===== src/rtl/mem_arbiter.sv =====
// Two-port arbiter and sequencer for a shared single-port memory with registered read.
// Serialises accesses, drives the memory from registers and returns read data to the owner.
module mem_arbiter #(
  parameter int unsigned ADDR_WIDTH = 16,
  parameter int unsigned DATA_WIDTH = 8,
  parameter int unsigned FIXED_PRIO = 0
) (
  input  logic                  clk,
  input  logic                  rst,
  input  logic                  req0,
  input  logic                  rw0,
  input  logic [ADDR_WIDTH-1:0] addr0,
  input  logic [DATA_WIDTH-1:0] wdata0,
  output logic                  gnt0,
  output logic                  rvalid0,
  output logic [DATA_WIDTH-1:0] rdata0,
  input  logic                  req1,
  input  logic                  rw1,
  input  logic [ADDR_WIDTH-1:0] addr1,
  input  logic [DATA_WIDTH-1:0] wdata1,
  output logic                  gnt1,
  output logic                  rvalid1,
  output logic [DATA_WIDTH-1:0] rdata1,
  output logic                  mem_rw,
  output logic [ADDR_WIDTH-1:0] mem_addr,
  output logic [DATA_WIDTH-1:0] mem_data,
  input  logic [DATA_WIDTH-1:0] mem_q
);

  typedef enum logic [1:0] {
    IDLE   = 2'd0,
    BUSY   = 2'd1,
    RETURN = 2'd2
  } state_t;

  state_t state;
  logic   last_grant;
  logic   owner;
  logic   win_c;

  // Winner among the active requests; a tie goes to the port that did not win last
  always_comb begin
    win_c = 1'b0;
    if (req0 && req1) begin
      win_c = (FIXED_PRIO != 0) ? 1'b0 : ~last_grant;
    end else begin
      win_c = req1;
    end
  end

  always_ff @(posedge clk) begin
    if (rst) begin
      state      <= IDLE;
      last_grant <= 1'b1;
      owner      <= 1'b0;
      gnt0       <= 1'b0;
      gnt1       <= 1'b0;
      rvalid0    <= 1'b0;
      rvalid1    <= 1'b0;
      rdata0     <= '0;
      rdata1     <= '0;
      mem_rw     <= 1'b0;
      mem_addr   <= '0;
      mem_data   <= '0;
    end else begin
      gnt0    <= 1'b0;
      gnt1    <= 1'b0;
      rvalid0 <= 1'b0;
      rvalid1 <= 1'b0;
      mem_rw  <= 1'b0;
      case (state)
        IDLE: begin
          if (req0 || req1) begin
            owner      <= win_c;
            last_grant <= win_c;
            mem_rw     <= win_c ? rw1 : rw0;
            mem_addr   <= win_c ? addr1 : addr0;
            mem_data   <= win_c ? wdata1 : wdata0;
            gnt0       <= ~win_c;
            gnt1       <= win_c;
            state      <= BUSY;
          end
        end
        // mem_rw still holds the direction of the access being performed
        BUSY: state <= mem_rw ? IDLE : RETURN;
        RETURN: begin
          if (owner) begin
            rdata1  <= mem_q;
            rvalid1 <= 1'b1;
          end else begin
            rdata0  <= mem_q;
            rvalid0 <= 1'b1;
          end
          state <= IDLE;
        end
        default: state <= IDLE;
      endcase
    end
  end

endmodule


===== config.mk =====
export PLATFORM = asap7
export DESIGN_NAME = mem_arbiter
export DESIGN_NICKNAME = d
export VERILOG_FILES = /design/src/rtl/mem_arbiter.sv
export SDC_FILE = /design/constraint.sdc
export NUM_CORES = 1
export LEC_CHECK = 0
export BUFFER_PORTS_ARGS = -buffer_cell BUFx2_ASAP7_75t_R
export CAP_MARGIN = 20
export CORE_MARGIN = 1
export CORE_UTILIZATION = 45
export CORNER = TC
export CTS_CLUSTER_SIZE = 25
export DETAILED_ROUTE_END_ITERATION = 10
export GPL_TIMING_DRIVEN = 1
export PLACE_DENSITY = 0.78
export SLEW_MARGIN = 20
export SYNTH_ARGS = -nofsm -noshare
export SYNTH_HDL_FRONTEND = slang
export SYNTH_SLANG_ARGS = --single-unit

===== constraint.sdc =====
# times in ps, capacitances in fF
create_clock -name clk -period 200 [get_ports clk]
set_clock_uncertainty 10 [all_clocks]
set_input_delay 40 -clock clk [delete_from_list [all_inputs] [get_ports clk]]
set_output_delay 40 -clock clk [all_outputs]
set_load 0.5 [all_outputs]

===== asap7_excerpts/config.mk =====
# Some lines of asap7/config.mk
# The design's config.mk overrides what is set with ?=.
export DONT_USE_CELLS          = *x1p*_ASAP7* *xp*_ASAP7*
export DONT_USE_CELLS          += SDF* ICG*
export IO_PLACER_H             ?= M4
export IO_PLACER_V             ?= M5
export PLACE_DENSITY ?= 0.60
export MIN_ROUTING_LAYER       ?= M2
export MIN_CLK_ROUTING_LAYER   ?= M4
export MAX_ROUTING_LAYER       ?= M7

===== asap7_excerpts/tech.lef =====
# Some lines of asap7/lef/asap7_tech_1x_201209.lef
LAYER M1
  TYPE ROUTING ;
  DIRECTION VERTICAL ;
  PITCH 0.036 ;
  WIDTH 0.018 ;
END M1
LAYER M2
  TYPE ROUTING ;
  DIRECTION HORIZONTAL ;
  WIDTH 0.018 ;
  PITCH 0.045 0.036 ;
END M2
LAYER M3
  TYPE ROUTING ;
  DIRECTION VERTICAL ;
  PITCH 0.036 ;
  WIDTH 0.018 ;
END M3
LAYER M4
  TYPE ROUTING ;
  DIRECTION HORIZONTAL ;
  PITCH 0.048 ;
  WIDTH 0.024 ;
END M4
LAYER M5
  TYPE ROUTING ;
  DIRECTION VERTICAL ;
  PITCH 0.048 ;
  WIDTH 0.024 ;
END M5
LAYER M6
  TYPE ROUTING ;
  DIRECTION HORIZONTAL ;
  PITCH 0.064 ;
  WIDTH 0.032 ;
END M6
LAYER M7
  TYPE ROUTING ;
  DIRECTION VERTICAL ;
  PITCH 0.064 ;
  WIDTH 0.032 ;
  TYPE ROUTING ;
  DIRECTION VERTICAL ;
END M7
# Some lines of asap7/lef/asap7sc7p5t_28_R_1x_220121a.lef
SITE asap7sc7p5t
  CLASS CORE ;
  SIZE 0.054 BY 0.270 ;
END asap7sc7p5t

===== asap7_excerpts/setRC.tcl =====
# Some lines of asap7/setRC.tcl
# Resistance in kohm and capacitance in fF, per um of wire. Final timing uses extracted values instead.
set_layer_rc -layer M2 -resistance 4.62311E-02 -capacitance 1.84542E-01
set_layer_rc -layer M3 -resistance 3.63251E-02 -capacitance 1.53955E-01
set_layer_rc -layer M4 -resistance 2.03083E-02 -capacitance 1.89434E-01
set_layer_rc -layer M5 -resistance 1.93005E-02 -capacitance 1.71593E-01
set_layer_rc -layer M6 -resistance 1.18619E-02 -capacitance 1.76146E-01
set_layer_rc -layer M7 -resistance 1.25311E-02 -capacitance 1.47030E-01
set_wire_rc -signal -resistance 3.23151E-02 -capacitance 1.73323E-01
set_wire_rc -clock -resistance 5.13971E-02 -capacitance 1.44549E-01

===== asap7_excerpts/cells.lib =====
/* Parts of the Liberty data used for synthesis and timing (excerpt, values as in the source). It
   holds, for a selection of cell families, the type with the most instances after synthesis (run
   1). It also covers part of the worst setup path after layout (run 1). Some of that path's arcs
   have their delay table, in full. Units and nominal conditions, the same in each file, are given
   once. Everything else is left out. */
/* asap7/lib/NLDM/asap7sc7p5t_INVBUF_RVT_TT_nldm_220122.lib.gz */
library (asap7sc7p5t_INVBUF_RVT_TT_nldm_211120) {
  delay_model : table_lookup;
  capacitive_load_unit (1,ff);
  leakage_power_unit : "1pW";
  time_unit : "1ps";
  voltage_unit : "1V";
  input_threshold_pct_fall : 50;
  input_threshold_pct_rise : 50;
  nom_temperature : 25;
  nom_voltage : 0.7;
  output_threshold_pct_fall : 50;
  output_threshold_pct_rise : 50;
  slew_lower_threshold_pct_fall : 10;
  slew_lower_threshold_pct_rise : 10;
  slew_upper_threshold_pct_fall : 90;
  slew_upper_threshold_pct_rise : 90;
  operating_conditions (PVT_0P7V_25C) {
    process : 1;
    temperature : 25;
    voltage : 0.7;
  }
  lu_table_template (delay_template_7x7_x1) {
    variable_1 : input_net_transition;
    variable_2 : total_output_net_capacitance;
  }
  cell (BUFx3_ASAP7_75t_R) {
    area : 0.08748;
    pin (Y) {
      direction : output;
      function : "A";
      timing () {
        related_pin : "A";
        timing_sense : positive_unate;
        timing_type : combinational;
        cell_fall (delay_template_7x7_x1) {
          index_1 ("5, 10, 20, 40, 80, 160, 320");
          index_2 ("1.44, 2.88, 5.76, 11.52, 23.04, 46.08, 92.16");
          values ( \
            "16.6395, 18.8667, 22.6254, 29.2754, 41.9648, 67.0208, 116.975", \
            "18.3329, 20.5664, 24.3236, 30.9962, 43.6936, 68.7655, 118.733", \
            "22.0225, 24.2364, 27.9728, 34.4761, 47.1618, 72.2073, 122.171", \
            "28.2286, 30.5576, 34.4179, 41.1153, 53.6814, 78.6843, 128.637", \
            "36.802, 39.3076, 43.3931, 50.3196, 63.009, 88.0221, 137.98", \
            "48.5232, 51.374, 55.7983, 62.9923, 75.8811, 100.929, 150.946", \
            "64.3952, 67.6884, 72.6856, 80.5673, 93.6845, 118.575, 168.232" \
          );
        }
      }
    }
    pin (A) {
      direction : input;
      capacitance : 0.62959;
      rise_capacitance : 0.62959;
      fall_capacitance : 0.629566;
    }
  }
  cell (INVx1_ASAP7_75t_R) {
    area : 0.04374;
    leakage_power () {
      value : 51.1588;
    }
    pin (Y) {
      direction : output;
      function : "!A";
    }
    pin (A) {
      direction : input;
      capacitance : 0.619928;
      rise_capacitance : 0.619928;
      fall_capacitance : 0.619647;
    }
  }
}
/* asap7/lib/NLDM/asap7sc7p5t_OA_RVT_TT_nldm_211120.lib.gz */
library (asap7sc7p5t_OA_RVT_TT_nldm_211120) {
  cell (OA21x2_ASAP7_75t_R) {
    area : 0.10206;
    leakage_power () {
      value : 177.822;
    }
    pin (Y) {
      direction : output;
      function : "(A1 * B) + (A2 * B)";
    }
    pin (A1) {
      direction : input;
      capacitance : 0.554684;
      rise_capacitance : 0.547145;
      fall_capacitance : 0.554684;
    }
    pin (A2) {
      direction : input;
      capacitance : 0.584891;
      rise_capacitance : 0.583924;
      fall_capacitance : 0.584891;
    }
    pin (B) {
      direction : input;
      capacitance : 0.572654;
      rise_capacitance : 0.572654;
      fall_capacitance : 0.565111;
    }
  }
}
/* asap7/lib/NLDM/asap7sc7p5t_SEQ_RVT_TT_nldm_220123.lib */
library (asap7sc7p5t_SEQ_RVT_TT_nldm_220123) {
  cell (DFFHQNx1_ASAP7_75t_R) {
    area : 0.2916;
    leakage_power () {
      value : 229.737;
    }
    pin (QN) {
      direction : output;
      function : "IQN";
    }
    pin (CLK) {
      direction : input;
      capacitance : 0.474736;
      rise_capacitance : 0.474467;
      fall_capacitance : 0.474736;
    }
    pin (D) {
      direction : input;
      capacitance : 0.558822;
      rise_capacitance : 0.558822;
      fall_capacitance : 0.555706;
    }
    ff (IQN,IQNN) {
      clocked_on : "CLK";
      next_state : "!D";
    }
  }
}
/* asap7/lib/NLDM/asap7sc7p5t_SIMPLE_RVT_TT_nldm_211120.lib.gz */
library (asap7sc7p5t_SIMPLE_RVT_TT_nldm_211120) {
  lu_table_template (delay_template_7x7_x1) {
    variable_1 : input_net_transition;
    variable_2 : total_output_net_capacitance;
  }
  cell (NAND2x1_ASAP7_75t_R) {
    area : 0.08748;
    pin (Y) {
      direction : output;
      function : "(!A) + (!B)";
      timing () {
        related_pin : "A";
        timing_sense : negative_unate;
        timing_type : combinational;
        cell_rise (delay_template_7x7_x1) {
          index_1 ("5, 10, 20, 40, 80, 160, 320");
          index_2 ("0.72, 1.44, 2.88, 5.76, 11.52, 23.04, 46.08");
          values ( \
            "10.3771, 13.3413, 19.1228, 30.5845, 53.379, 98.8811, 189.833", \
            "12.0925, 15.154, 20.9162, 32.3863, 55.2153, 100.62, 191.583", \
            "15.7507, 18.7545, 24.5881, 36.0576, 58.8838, 104.254, 195.214", \
            "21.3315, 25.3203, 32.1452, 43.7216, 66.2966, 111.945, 202.613", \
            "29.1912, 34.8475, 43.9521, 58.3469, 81.6269, 126.7, 217.199", \
            "40.4332, 48.1528, 60.5689, 80.4883, 110.823, 157.212, 247.532", \
            "57.4361, 67.6185, 84.5849, 111.54, 153.242, 214.379, 309.309" \
          );
        }
      }
    }
    pin (A) {
      direction : input;
      capacitance : 0.990183;
      rise_capacitance : 0.990183;
      fall_capacitance : 0.953971;
    }
    pin (B) {
      direction : input;
      capacitance : 0.990331;
      rise_capacitance : 0.988843;
      fall_capacitance : 0.990331;
    }
  }
  cell (OR3x1_ASAP7_75t_R) {
    area : 0.08748;
    pin (Y) {
      direction : output;
      function : "(A) + (B) + (C)";
      timing () {
        related_pin : "A";
        timing_sense : positive_unate;
        timing_type : combinational;
        cell_fall (delay_template_7x7_x1) {
          index_1 ("5, 10, 20, 40, 80, 160, 320");
          index_2 ("0.72, 1.44, 2.88, 5.76, 11.52, 23.04, 46.08");
          values ( \
            "25.7458, 29.3404, 35.2803, 45.5561, 64.7056, 102.143, 176.808", \
            "26.7856, 30.3813, 36.3023, 46.604, 65.7187, 103.179, 177.828", \
            "29.6559, 33.2429, 39.1567, 49.4658, 68.614, 106.062, 180.722", \
            "35.1281, 38.7962, 44.7739, 55.0552, 74.2353, 111.694, 186.353", \
            "43.2963, 47.0516, 53.1983, 63.8639, 83.2008, 120.714, 195.362", \
            "55.0486, 59.0514, 65.3853, 75.8466, 95.5756, 133.269, 208.129", \
            "72.1277, 76.5694, 83.3569, 94.335, 113.851, 151.605, 226.904" \
          );
        }
      }
    }
    pin (A) {
      direction : input;
      capacitance : 0.591509;
      rise_capacitance : 0.591509;
      fall_capacitance : 0.589412;
    }
    pin (B) {
      direction : input;
      capacitance : 0.553062;
      rise_capacitance : 0.541743;
      fall_capacitance : 0.553062;
    }
    pin (C) {
      direction : input;
      capacitance : 0.553348;
      rise_capacitance : 0.540973;
      fall_capacitance : 0.553348;
    }
  }
}

# == After elaboration in Yosys (flattened, before gate mapping) ==
# Index checks and enable logic that the tools add are counted.
# op_classes
addsub,0
multipliers,0
n_div,0
order_cmp,0
n_eq_ne,3
shifts,0
n_mux,9
bitwise,6
n_reduce_logical,8
# op_table
op,count
16-bit two-way mux,1
8-bit two-way mux,1
1-bit inverter,6
2-bit AND reduction,3
1-bit two-way mux,4
2-bit two-way mux,2
2-bit one-hot mux with 2 select lines,1
3-bit OR reduction,1
"2-bit by 1-bit == test with 1-bit output, second input constant",1
"2-bit == test, second input constant",1
2-bit zero test,1
"2-bit inequality test, second input constant",1
2-bit OR reduction,1
1-bit logical AND,1
1-bit logical OR,1
# word_totals
regBits,49
latchBits,0
mem_bits_rw,0
romBits,0
in_bits,62
out_inout_bits,45
elab_cells,38
mem_count,0

# == Depth between registers and ports, before layout ==
# Gate-level depths: netlist (run 1).
# depth
word_depth,3
ltp_mapped,6
depth_no_buf,4

# == Least setup slack after synthesis (run 1) ==
# OpenSTA, ideal clock, no wires.
# synth_path
path_type,reg-to-reg
start,register state[1]
end,register mem_addr[10]
setup_time_ps,17.4
arrival_time_ps,184.8
t_required_ps,172.6
path_slack_ps,-12.2
stages_incl_launch_ff,7
n_path_buf,2
synth_period_minus_slack_ps,212.2
cell_sequence,DFFHQNx1 > AND2x4 > OA21x2 > BUFx6f > BUFx12f > OA21x2 > OA21x2
# synth_via
elab_chain_cells,2
# synth_rtl
element,line,text
"start, declared",36,state_t state;
"start signal, assigned",85,BUSY: state <= mem_rw ? IDLE : RETURN;
2-bit zero test,71,case (state)
2-bit AND reduction (no line),--,
"end signal, assigned",77,mem_addr <= win_c ? addr1 : addr0;
"end, declared",25,"output logic [ADDR_WIDTH-1:0] mem_addr,"
# Every way passes these cells.
# A chain may end at the register's enable or synchronous reset.

# == Final worst setup path (run 1) ==
# layout_path
start,register state[1]
end,register rdata0[4]
# layout_via
elab_chain_cells,2
# layout_rtl
element,line,text
2-bit == test,71,
2-bit AND reduction (no line),--,
"end signal, assigned",91,rdata0 <= mem_q;
"end, declared",16,"output logic [DATA_WIDTH-1:0] rdata0,"
# Every way passes these cells.

# == Use of the excerpt's cells after synthesis (run 1) ==
# synth_cells_by_type
lib_cell,count,area_um2
OA21x2,51,5.205
DFFHQNx1,49,14.288
INVx1,49,2.143
NAND2x1,16,1.400
BUFx3,3,0.262
OR3x1,3,0.262
types not in the excerpt (14),94,9.360
total,265,32.922

# == Cell delays on the worst setup path of the routed design (run 1) ==
# With extracted wires. A load is pins plus wire; the timer also models wire resistance, so a delay can differ from the table's value at that load.
# layout_path_start
path_type,reg-to-reg
launch_clock_arrival_ps,56.8
# layout_arcs
lib_cell,pins,edges,input_wire_delay_ps,input_transition_ps,fanout,output_load_fF,cell_delay_ps,out_arrival_ps
DFFHQNx1,CLK->QN,rise->fall,0.0,44.0,2,1.86,64.4,121.2
BUFx3,A->Y,fall->fall,0.1,28.5,3,2.17,25.7,147.0
OR3x1,A->Y,fall->fall,0.3,10.4,3,2.96,36.6,183.9
BUFx3,A->Y,fall->fall,0.3,27.5,4,4.90,29.1,213.3
NAND2x1,A->Y,fall->rise,0.1,16.5,1,0.56,13.8,227.2
OA211x2,B->Y,rise->rise,0.0,13.4,1,0.73,26.9,254.2
# layout_path_end
arrival_time_ps,254.2
t_required_ps,239.8
path_slack_ps,-14.5

==> results of run 1 <==
[registers in the layout (all words and copies together) (netlist names)]
register / cells
gnt0: 1
gnt1: 1
last_grant: 1
mem_addr: 16
mem_data: 8
mem_rw: 1
owner: 1
rdata0: 8
rdata1: 8
rvalid0: 1
rvalid1: 1
state: 2
[worst min-delay path, stage by stage]
cell                delay, ps
BUFx2_ASAP7_75t_R          15
AND2x2_ASAP7_75t_R         18
OA21x2_ASAP7_75t_R         22
[timing repair]
item,in CTS,in global routing
hold endpoints to repair,19,0
gates resized for setup,13,39
gates cloned,4,0
hold buffers,10,0
setup buffers,19,14
pin swaps,9,8
endpoints found under the setup margin,60,88
[cell families after synthesis]
logic type,after synthesis
buf+inv,67
flops,49
simple gates,55
compound gates,94
[path summary, 6_finish.rpt]
| path | end | startpoint |
|---|---|---|
| max | rdata0[4]$_SDFFE_PP0P_ | state[1]$_SDFFE_PP0P_ |
| min reg2reg | state[1]$_SDFFE_PP0P_ | mem_rw$_SDFF_PP0_ |
| min | mem_data[7]$_SDFFE_PP0P_ | wdata0[7] |
| max reg2reg | rdata0[4]$_SDFFE_PP0P_ | state[1]$_SDFFE_PP0P_ |
[per-stage QoR]
stage / setup TNS [ps] / util (%) / worst slack [ps] / power, uW
finish: -482 / 67.8 / -14.5 / 694
global route: -849 / 67.8 / -18.9 / 716
CTS: -445 / 65.1 / -13.9 / 680
detailed placement: -177 / 60.0 / -8.33 / 533
global placement: -110 / 60.0 / -5.62 / 531
floorplan: -231 / - / -12.2 / 476
[layer usage]
layer,up-vias,part of all wire (%),routed length [um],global-route usage [%]
M6,0,0,0,0
M1,1160,-,-,-
M3,166,45,329,15.4
M7,-,0,0,0
M2,1331,37,266,15.9
M4,61,8.7,63,3.21
M5,0,9.1,66,4.71
[cell type report]
| cell class | count | area [sq um] | area share (%) |
|---|---|---|---|
| clock inverters | 2 | 0.146 | 0.303 |
| multi-input cells | 149 | 14.8 | 30.6 |
| repair buffers | 168 | 14.4 | 29.9 |
| inverters | 50 | 2.20 | 4.57 |
| clock buffers | 6 | 0.569 | 1.18 |
| well taps | 62 | 1.81 | 3.76 |
| flip-flops and latches | 49 | 14.3 | 29.7 |
[Yosys cell counts (all sizes together)]
| cell | instances |
|---|---|
| OA21 | 51 |
| INV | 50 |
| DFFHQN | 49 |
| AND2 | 31 |
| AO21 | 25 |
| BUF | 17 |
| NAND2 | 16 |
| OA211 | 16 |
| OR3 | 3 |
| AND3 | 2 |
| NOR2 | 2 |
| AND4 | 1 |
| AOI21 | 1 |
| OAI21 | 1 |
[power breakdown]
group          internal (uW)  total [uW]  switching (uW)
registers                321         329            8.12
logic                    139         220            80.5
clock network           50.9         145            94.3
==> key figures, run 1 <==
Worst setup path
  • Number of cell instances on the worst register-to-register path: 5
  • Arrival time of data at the critical path endpoint: 254 ps
  • Sum of buffers and inverters on the critical path: 2
  • Critical Path Sink Type: register
  • Kind of critical path: register to register
  • Max stage delay cell, worst path: DFFHQNx1_ASAP7_75t_R
  • Data required time of the worst path: 240 ps
  • Peak fanout along the critical path: 4
  • Register-to-register path setup slack: -14 ps
  • Critical Path Start Type: register
  • Crit-path leading delay family: flip-flops
  • Stages on worst setup path: 5
  • Crit path top cell by count: BUFx3_ASAP7_75t_R
  • Maximum single-stage delay on the critical path: 64 ps
  • List of cells traversed by the critical path: BUFx3, OR3x1, BUFx3, NAND2x1, OA211x2

Synthesis
  • Part of the Yosys area used for sequential elements: 43.4%
  • Number of synthesized register bits: 49
  • Count of yosys warnings during synthesis: 1
  • Post-synthesis share of cell area spent on xor and xnor gates: 0%
  • Post-synth top area share: 43.4%
  • Synthesized netlist net count: 327
  • Share of the synthesized area in compound gates (AO/OA/AOI/OAI): 28.9%
  • Mean area per synthesized cell: 0.124 sq um
  • Synthesized cell area: 32.9 sq um
  • Largest family of logic cells by synthesized area: compound AO/OA/AOI/OAI gates
  • Largest cells by area after synthesis: DFFHQNx1_ASAP7_75t_R (43%), OA21x2_ASAP7_75t_R (16%), AND2x2_ASAP7_75t_R (8.0%)
  • Cell type with the largest total area after synthesis: DFFHQNx1_ASAP7_75t_R
  • Count of cell types in the netlist: 20
  • Gate count of the mapped netlist: 265
  • Post-synthesis adder-cell area fraction: 0%
  • Simple-gate portion of the synthesized area: 14.9%

Global route
  • Total overflow reported by the global router: 0
  • Global router's overall resource usage: 7.97%
  • Largest net degree at the start of global routing: 34
  • Global-route wire length before repair: 1140 um
  • Number of global-route vias before repair: 2655

Detailed routing
  • Number of nets with antenna violations after detailed routing: 0
  • Via-to-Cell Ratio: 5.59
  • Detailed-route via count: 2718
  • DR pass1 iterations: 3
  • Count of unresolved DRC violations after routing: 0
  • Detailed router's first-iteration violation count: 38
  • Average routed wire per standard cell: 1.49 um
  • Wire length after detailed routing: 725 um

STA
  • Tmin final: 214 ps
  • Final Hold Viols: 0
  • Final-report setup violation count: 44
  • Slew Limit Headroom: 84.5%
  • Share of the cycle needed by the critical path after routing: 107%
  • Fin worst setup slack: -14.5 ps
  • Number of slew-limit violations in the final report: 0
  • Slew @ Worst Pin: 49.7 ps
  • Fmax: 4660 MHz
  • Hold_ws: 5.42 ps
  • Unrepaired setup endpoints after global routing: yes

Worst hold path
  • Count of cells along the worst hold path: 3
  • Class of the most critical hold timing path: primary input to register

Layout
  • Antenna cell count: 0
  • Layout fillers: 372
  • Final non-filler cell total: 486
  • Most used cells in the layout excluding fill and tap cells: BUFx3_ASAP7_75t_R (81), BUFx2_ASAP7_75t_R (79), OA21x2_ASAP7_75t_R (51), INVx1_ASAP7_75t_R (49), DFFHQNx1_ASAP7_75t_R (49)
  • Finished Cell Area: 48.1 sq um
  • Fraction of final layout cells sized beyond drive strength 1: 66.5%
  • Total Nets Final: 485
  • Most common cell after layout, fill and taps aside: BUFx3_ASAP7_75t_R
  • Area growth, synth to finish: 46.2%

Die
  • Core area: 71.0 sq um
  • # IOs: 107
  • Floorplan row count: 31
  • DIE WIDTH: 10.6 um
  • Height of the chip: 10.6 um
  • Total die area: 111 sq um
  • Effective utilization at floorplan: 46.4%

Clocking
  • CTS tree: done
  • Clk buf depth: 2
  • Clock-pin slew on the worst setup and hold paths: 44 ps
  • CTS root buf: BUFx2_ASAP7_75t_R
  • TritonCTS buffer count: 5
  • Number of levels the H-tree was split into: 2
  • Num Clock Sinks: 49
  • Clock latency of the later-clocked register in the worst-skew pair: 57 ps

Status
  • Run status: finished, violations left
  • Failing checks: setup timing

Placement
  • Sum of net half-perimeters after detailed placement: 522 um
  • Number of buffers added on ports: 106
  • Number of placed instances, taps included: 431
  • Placement-stage cell area: 42.6 sq um
  • Final estimated routing congestion in global placement: 0.519

Power
  • Pleak: 0.0502 uW
  • Worst IR Drop VDD: 5.38 mV
  • Areal power density over the cells: 14400 mW/mm^2

Flow run
  • Maximum capacitance violations: 0
Note: power is estimated with default switching activity, not from simulation.
==> run 2, diff against run 1 <==
--- a/config.mk
+++ b/config.mk
@@ -8,12 +8,12 @@
 export BUFFER_PORTS_ARGS = -buffer_cell BUFx2_ASAP7_75t_R
 export CAP_MARGIN = 20
 export CORE_MARGIN = 1
-export CORE_UTILIZATION = 45
+export CORE_UTILIZATION = 49
 export CORNER = TC
 export CTS_CLUSTER_SIZE = 25
 export DETAILED_ROUTE_END_ITERATION = 10
 export GPL_TIMING_DRIVEN = 1
-export PLACE_DENSITY = 0.78
+export PLACE_DENSITY = 0.81
 export SLEW_MARGIN = 20
 export SYNTH_ARGS = -nofsm -noshare
 export SYNTH_HDL_FRONTEND = slang
==> constraint.sdc (replaced) <==
# times in ps, capacitances in fF
create_clock -name clk -period 215 [get_ports clk]
set_clock_uncertainty 10 [all_clocks]
set_input_delay 43 -clock clk [delete_from_list [all_inputs] [get_ports clk]]
set_output_delay 43 -clock clk [all_outputs]
set_load 0.5 [all_outputs]
==> key figures, run 2 (synthesis gave the netlist of run 1 again) <==
Die
  • Total die area: 104 sq um (was 111 sq um)
  • Height of the chip: 10.2 um (was 10.6 um)
  • Core area: 66.0 sq um (was 71.0 sq um)
  • Floorplan row count: 30 (was 31)
  • DIE WIDTH: 10.2 um (was 10.6 um)
  • Effective utilization at floorplan: 49.8% (was 46.4%)
  • # IOs: 107 (unchanged)

STA
  • Unrepaired setup endpoints after global routing: yes (unchanged)
  • Final Hold Viols: 0 (unchanged)
  • Number of slew-limit violations in the final report: 0 (unchanged)
  • Share of the cycle needed by the critical path after routing: 99.4% (was 107%)
  • Fmax: 4680 MHz (was 4660 MHz)
  • Slew @ Worst Pin: 47.5 ps (was 49.7 ps)
  • Slew Limit Headroom: 85.1% (was 84.5%)
  • Final-report setup violation count: 0 (was 44)
  • Tmin final: 214 ps (about the same)

Layout
  • Area growth, synth to finish: 33.3% (was 46.2%)
  • Footprint of the multi-input gates: 14.4 sq um (was 14.8 sq um)
  • Finished Cell Area: 43.9 sq um (was 48.1 sq um)
  • Antenna cell count: 0 (unchanged)
  • Max reg flops: 16 (unchanged)
  • Register bank with the most flops: mem_addr (unchanged)
  • FF+latch area: 14.3 sq um (unchanged)
  • Fraction of final layout cells sized beyond drive strength 1: 62.0% (was 66.5%)
  • Most used cells in the layout excluding fill and tap cells: BUFx2_ASAP7_75t_R (121), OA21x2_ASAP7_75t_R (51), INVx1_ASAP7_75t_R (49), DFFHQNx1_ASAP7_75t_R (49), AND2x2_ASAP7_75t_R (30) (was BUFx3_ASAP7_75t_R (81), BUFx2_ASAP7_75t_R (79), OA21x2_ASAP7_75t_R (51), INVx1_ASAP7_75t_R (49), DFFHQNx1_ASAP7_75t_R (49))
  • Layout fillers: 381 (was 372)
  • Most common cell after layout, fill and taps aside: BUFx2_ASAP7_75t_R (was BUFx3_ASAP7_75t_R)
  • Total Nets Final: 448 (was 485)

Worst setup path
  • Peak fanout along the critical path: 13 (was 4)
  • Data required time of the worst path: 250 ps (was 240 ps)
  • Critical Path Sink Type: register (unchanged)
  • Max stage delay cell, worst path: DFFHQNx1_ASAP7_75t_R (unchanged)
  • Critical Path Start Type: register (unchanged)
  • List of cells traversed by the critical path: AND2x4, OA21x2, BUFx6f, OA21x2, OA21x2 (was BUFx3, OR3x1, BUFx3, NAND2x1, OA211x2)
  • Arrival time of data at the critical path endpoint: 249 ps (was 254 ps)
  • Crit path top cell by count: OA21x2_ASAP7_75t_R (was BUFx3_ASAP7_75t_R)
  • Kind of critical path: register to register (unchanged)
  • Maximum single-stage delay on the critical path: 72 ps (was 64 ps)

Detailed routing
  • Number of nets with antenna violations after detailed routing: 0 (unchanged)
  • Detailed-route via count: 2601 (was 2718)
  • Via-to-Cell Ratio: 5.82 (was 5.59)
  • Detailed router's first-iteration violation count: 41 (was 38)
  • DR pass1 iterations: 3 (unchanged)
  • Count of unresolved DRC violations after routing: 0 (unchanged)
  • Wire length after detailed routing: 703 um (was 725 um)
  • Average routed wire per standard cell: 1.57 um (was 1.49 um)

Placement
  • Sum of net half-perimeters after detailed placement: 534 um (was 522 um)
  • Number of buffers added on ports: 106 (unchanged)
  • Placement-stage cell area: 41.8 sq um (was 42.6 sq um)
  • Final estimated routing congestion in global placement: 0.540 (was 0.519)

Global route
  • Global router's overall resource usage: 8.26% (was 7.97%)
  • Global routing M2 resource utilization: 14.9% (was 15.9%)
  • M4 Track Usage GR: 4.92% (was 3.21%)
  • Most crowded layer after global routing: M3 (was M2)
  • Total overflow reported by the global router: 0 (unchanged)
  • M3 global-route usage: 16.8% (was 15.4%)
  • Number of global-route vias before repair: 2635 (was 2655)
  • Largest net degree at the start of global routing: 30 (was 34)
  • Global-route wire length before repair: 1080 um (was 1140 um)

Power
  • Pleak: 0.0410 uW (was 0.0502 uW)
  • Worst IR Drop VDD: 4.32 mV (was 5.38 mV)
  • Areal power density over the cells: 14800 mW/mm^2 (was 14400 mW/mm^2)
  • PnR Total Power: 651 uW (was 694 uW)

Status
  • Run status: complete, no violations (was finished, violations left)

Clocking
  • Post-CTS sizing: 0 (was 13)
  • TritonCTS buffer count: 5 (unchanged)
  • CTS root buf: BUFx2_ASAP7_75t_R (unchanged)
  • Clock-pin slew on the worst setup and hold paths: 47 ps (was 44 ps)
  • Clock latency of the later-clocked register in the worst-skew pair: 57 ps (about the same)
  • Number of levels the H-tree was split into: 2 (unchanged)
  • Clk buf depth: 2 (unchanged)
  • CTS tree: done (unchanged)
  • Num Clock Sinks: 49 (unchanged)

Flow run
  • Maximum capacitance violations: 0 (unchanged)

Worst hold path
  • Class of the most critical hold timing path: primary input to register (unchanged)
run 2: repair_timing:
item,CTS,global route
endpoints found under the setup margin,0,14
setup buffers,0,4
hold buffers,1,9
hold endpoints to repair,2,18
run 2: path summary, 6_finish.rpt:
check | start | to | slack, ps | cells after the start
max | state[1]$_SDFFE_PP0P_ | mem_addr[7]$_SDFFE_PP0P_ | 1 | 5
min | addr0[10] | mem_addr[10]$_SDFFE_PP0P_ | 7 | 3
max reg2reg | state[1]$_SDFFE_PP0P_ | mem_addr[7]$_SDFFE_PP0P_ | 1 | 5
min reg2reg | mem_rw$_SDFF_PP0_ | state[1]$_SDFFE_PP0P_ | 48 | 1
run 2: critical path: cells and delay by family (launching register included):
kind,cells,cell delay [ps]
compound gates,3,70
buf+inv,1,23
flops,1,72
simple gates,1,25
run 2: where the power goes:
| group | leakage [uW] | internal, uW | switching, uW |
|---|---|---|---|
| clock network | 0.00127 | 80.2 | 89.0 |
| logic | 0.0287 | 105 | 68.9 |
| registers | 0.0110 | 299 | 8.25 |
run 2: per-stage QoR:
step	utilization [%]	hold slack [ps]	worst slack (ps)	setup TNS, ps	std cells
final	66.4	7.23	1.33	0	447
after global routing	66.4	4.14	-2.13	-11.8	447
after CTS	64.9	0.586	1.28	0	434
after detailed placement	63.3	49.3	6.96	0	425
after global placement	63.3	48.9	10.9	0	425
after floorplan	-	30.2	2.77	0	265
run 2: layout make-up:
class,count,share of cell area (%)
Timing Repair Buffer,131,23.3
Sequential cell,49,32.6
Clock buffer,7,2.09
Inverter,50,5.02
Multi-Input combinational cell,149,32.8
Clock inverter,1,0.166
Tap cell,60,3.99
run 2: per-layer routing:
metal | wire (um) | part of all wire [%]
M2 | 232 | 33
M7 | 0 | 0
M5 | 47 | 6.7
M6 | 0 | 0
M3 | 338 | 48
M4 | 84 | 12
==> run 3, diff against run 2 <==
--- a/config.mk
+++ b/config.mk
@@ -7,7 +7,7 @@
 export LEC_CHECK = 0
 export BUFFER_PORTS_ARGS = -buffer_cell BUFx2_ASAP7_75t_R
 export CAP_MARGIN = 20
-export CORE_MARGIN = 1
+export CORE_MARGIN = 0.5
 export CORE_UTILIZATION = 49
 export CORNER = TC
 export CTS_CLUSTER_SIZE = 25
==> key figures, run 3 (synthesis gave the netlist of run 1 again) <==
Detailed routing
  • Number of nets with antenna violations after detailed routing: 0 (unchanged)
  • Detailed router's first-iteration violation count: 48 (was 41)
  • M4 wirelength from detailed routing: 59 um (was 84 um)
  • Detailed-route via count: 2543 (was 2601)
  • DR pass1 iterations: 2 (was 3)
  • Count of unresolved DRC violations after routing: 0 (unchanged)
  • Average routed wire per standard cell: 1.37 um (was 1.57 um)
  • M3 Wirelength: 285 um (was 338 um)
  • Via-to-Cell Ratio: 5.79 (was 5.82)
  • Wire length after detailed routing: 602 um (was 703 um)
  • Routed M2 length: 224 um (was 232 um)

Die
  • Total die area: 84.6 sq um (was 104 sq um)
  • Floorplan row count: 30 (unchanged)
  • # IOs: 107 (unchanged)
  • Core area: 66.0 sq um (unchanged)
  • Effective utilization at floorplan: 49.8% (unchanged)
  • Height of the chip: 9.20 um (was 10.2 um)
  • DIE WIDTH: 9.20 um (was 10.2 um)

STA
  • Total negative setup slack: 0 ps (unchanged)
  • Unrepaired setup endpoints after global routing: yes (unchanged)
  • Slew Limit Headroom: 86.6% (was 85.1%)
  • Fmax: 4690 MHz (was 4680 MHz)
  • Share of the cycle needed by the critical path after routing: 99.1% (was 99.4%)
  • Tmin final: 213 ps (was 214 ps)
  • Final Hold Viols: 0 (unchanged)
  • Final-report setup violation count: 0 (unchanged)
  • Number of slew-limit violations in the final report: 0 (unchanged)
  • Slew @ Worst Pin: 43.0 ps (was 47.5 ps)

Worst setup path
  • Max stage delay cell, worst path: DFFHQNx1_ASAP7_75t_R (unchanged)
  • Data required time of the worst path: 251 ps (was 250 ps)
  • Peak fanout along the critical path: 14 (was 13)
  • List of cells traversed by the critical path: AND2x4, OA21x2, BUFx6f, AND2x2, OA21x2 (was AND2x4, OA21x2, BUFx6f, OA21x2, OA21x2)
  • Critical Path Start Type: register (unchanged)
  • Capture point of the worst reg-to-reg path: mem_rw$_SDFF_PP0_ (was mem_addr[7]$_SDFFE_PP0P_)
  • Kind of critical path: register to register (unchanged)
  • Register-to-register path setup slack: 2 ps (was 1 ps)
  • Maximum single-stage delay on the critical path: 71 ps (was 72 ps)
  • Number of cell instances on the worst register-to-register path: 5 (unchanged)
  • Startpoint of the worst register-to-register path: state[1]$_SDFFE_PP0P_ (unchanged)
  • Crit path top cell by count: OA21x2_ASAP7_75t_R (unchanged)
  • Arrival time of data at the critical path endpoint: 249 ps (about the same)
  • Critical Path Sink Type: register (unchanged)

Status
  • Run status: complete, no violations (unchanged)

Worst hold path
  • Hold Crit Start: mem_q[1] (was addr0[10])
  • Hold Path End: rdata0[1]$_SDFFE_PP0P_ (was mem_addr[10]$_SDFFE_PP0P_)
  • Count of cells along the worst hold path: 2 (was 3)
  • Class of the most critical hold timing path: primary input to register (unchanged)

Layout
  • Finished Cell Area: 43.0 sq um (was 43.9 sq um)
  • Total Nets Final: 440 (was 448)
  • Most common cell after layout, fill and taps aside: BUFx2_ASAP7_75t_R (unchanged)
  • Area growth, synth to finish: 30.7% (was 33.3%)
  • Register bank with the most flops: mem_addr (unchanged)
  • Antenna cell count: 0 (unchanged)
  • Max reg flops: 16 (unchanged)
  • Most used cells in the layout excluding fill and tap cells: BUFx2_ASAP7_75t_R (118), OA21x2_ASAP7_75t_R (51), INVx1_ASAP7_75t_R (49), DFFHQNx1_ASAP7_75t_R (49), AND2x2_ASAP7_75t_R (30) (was BUFx2_ASAP7_75t_R (121), OA21x2_ASAP7_75t_R (51), INVx1_ASAP7_75t_R (49), DFFHQNx1_ASAP7_75t_R (49), AND2x2_ASAP7_75t_R (30))
  • Fraction of final layout cells sized beyond drive strength 1: 61.2% (was 62.0%)

Clocking
  • Clock latency of the later-clocked register in the worst-skew pair: 56 ps (was 57 ps)
  • Clock-pin slew on the worst setup and hold paths: 41 ps (was 47 ps)
  • CTS tree: done (unchanged)
  • Post-CTS sizing: 0 (unchanged)
  • Number of levels the H-tree was split into: 2 (unchanged)
  • TritonCTS buffer count: 5 (unchanged)
  • CTS root buf: BUFx2_ASAP7_75t_R (unchanged)
  • Clk buf depth: 2 (unchanged)
  • Num Clock Sinks: 49 (unchanged)

Global route
  • Number of global-route vias before repair: 2594 (was 2635)
  • Global-route wire length before repair: 1000 um (was 1080 um)
  • Total overflow reported by the global router: 0 (unchanged)
  • Global router's overall resource usage: 8.98% (was 8.26%)
  • Largest net degree at the start of global routing: 34 (was 30)

Power
  • Worst IR Drop VDD: 3.96 mV (was 4.32 mV)
  • Areal power density over the cells: 14600 mW/mm^2 (was 14800 mW/mm^2)
  • Pleak: 0.0396 uW (was 0.0410 uW)

Placement
  • Sum of net half-perimeters after detailed placement: 455 um (was 534 um)
  • Final estimated routing congestion in global placement: 0.541 (was 0.540)
  • Number of buffers added on ports: 106 (unchanged)
  • Placement-stage cell area: 41.7 sq um (was 41.8 sq um)

Flow run
  • Maximum capacitance violations: 0 (unchanged)
==> run 3: changes by cell type in the layout (fill, tap and decap cells not counted), sizes merged <==
| cell | previous run | this run |
|---|---|---|
| INV | 51 | 50 |
| BUF | 138 | 131 |
==> run 3: layout make-up <==
type / instances / area [sq um]
Clock buffer: 8 / 0.846
Timing Repair Buffer: 123 / 9.54
Fill cell: 343 / 23.0
Inverter: 50 / 2.20
Multi-Input combinational cell: 149 / 14.4
Tap cell: 60 / 1.75
Sequential cell: 49 / 14.3
==> run 3: worst max path at each step <==
stage	from	end	slack, ps	cells past startpoint
5_1_grt	state[1]$_SDFFE_PP0P_	owner$_SDFFE_PP0P_	-1	5
2_1_floorplan	state[1]$_SDFFE_PP0P_	mem_addr[10]$_SDFFE_PP0P_	3	6
4_1_cts	state[0]$_SDFFE_PP0P_	mem_data[3]$_SDFFE_PP0P_	4	5
6_report	state[1]$_SDFFE_PP0P_	mem_rw$_SDFF_PP0_	2	5
3_5_place_dp	state[1]$_SDFFE_PP0P_	mem_data[5]$_SDFFE_PP0P_	8	5
3_3_place_gp	state[1]$_SDFFE_PP0P_	mem_addr[14]$_SDFFE_PP0P_	10	5
==> run 3: report_power, final <==
group | internal [uW] | switching (uW) | total (uW)
sequential | 299 | 8.22 | 307
combinational | 103 | 67.2 | 171
clock | 67.2 | 81.4 | 149
total | 469 | 157 | 626
==> run 3: repair_timing <==
action	CTS	global route
setup buffers	0	0
setup endpoints to repair	0	12
endpoints found under the hold margin	2	6
hold buffers	1	5
==> run 3: worst max-delay path, delay by kind of cell (launching register included) <==
family	cells	cell delay (ps)
DFF	1	71
and+or+nand+nor	2	50
AOI/OAI and AO/OA	2	47
buffers and inverters	1	23
==> run 3: metrics by stage <==
step                setup WS [ps]  util [%]  std cells  power [uW]  hold WS [ps]
detailed placement           7.88      63.2        425         488          48.4
floorplan                    2.77         -        265         441          30.2
global placement             9.68      63.2        425         487          47.9
CTS                          4.01      64.6        434         628          1.90
global route                -1.27      65.1        439         644        0.0457
finish                       1.87      65.1        439         626          3.83
==> run 3: routing by layer <==
| metal | share of wire [%] | GRT usage [%] | vias to the layer above |
|---|---|---|---|
| M3 | 47 | 18.1 | 172 |
| M6 | 0 | 0 | 0 |
| M5 | 5.6 | 3.78 | 0 |
| M4 | 9.8 | 3.77 | 64 |
| M1 | - | - | 1070 |
| M2 | 37 | 18.2 | 1237 |
| M7 | 0 | 0 | - |
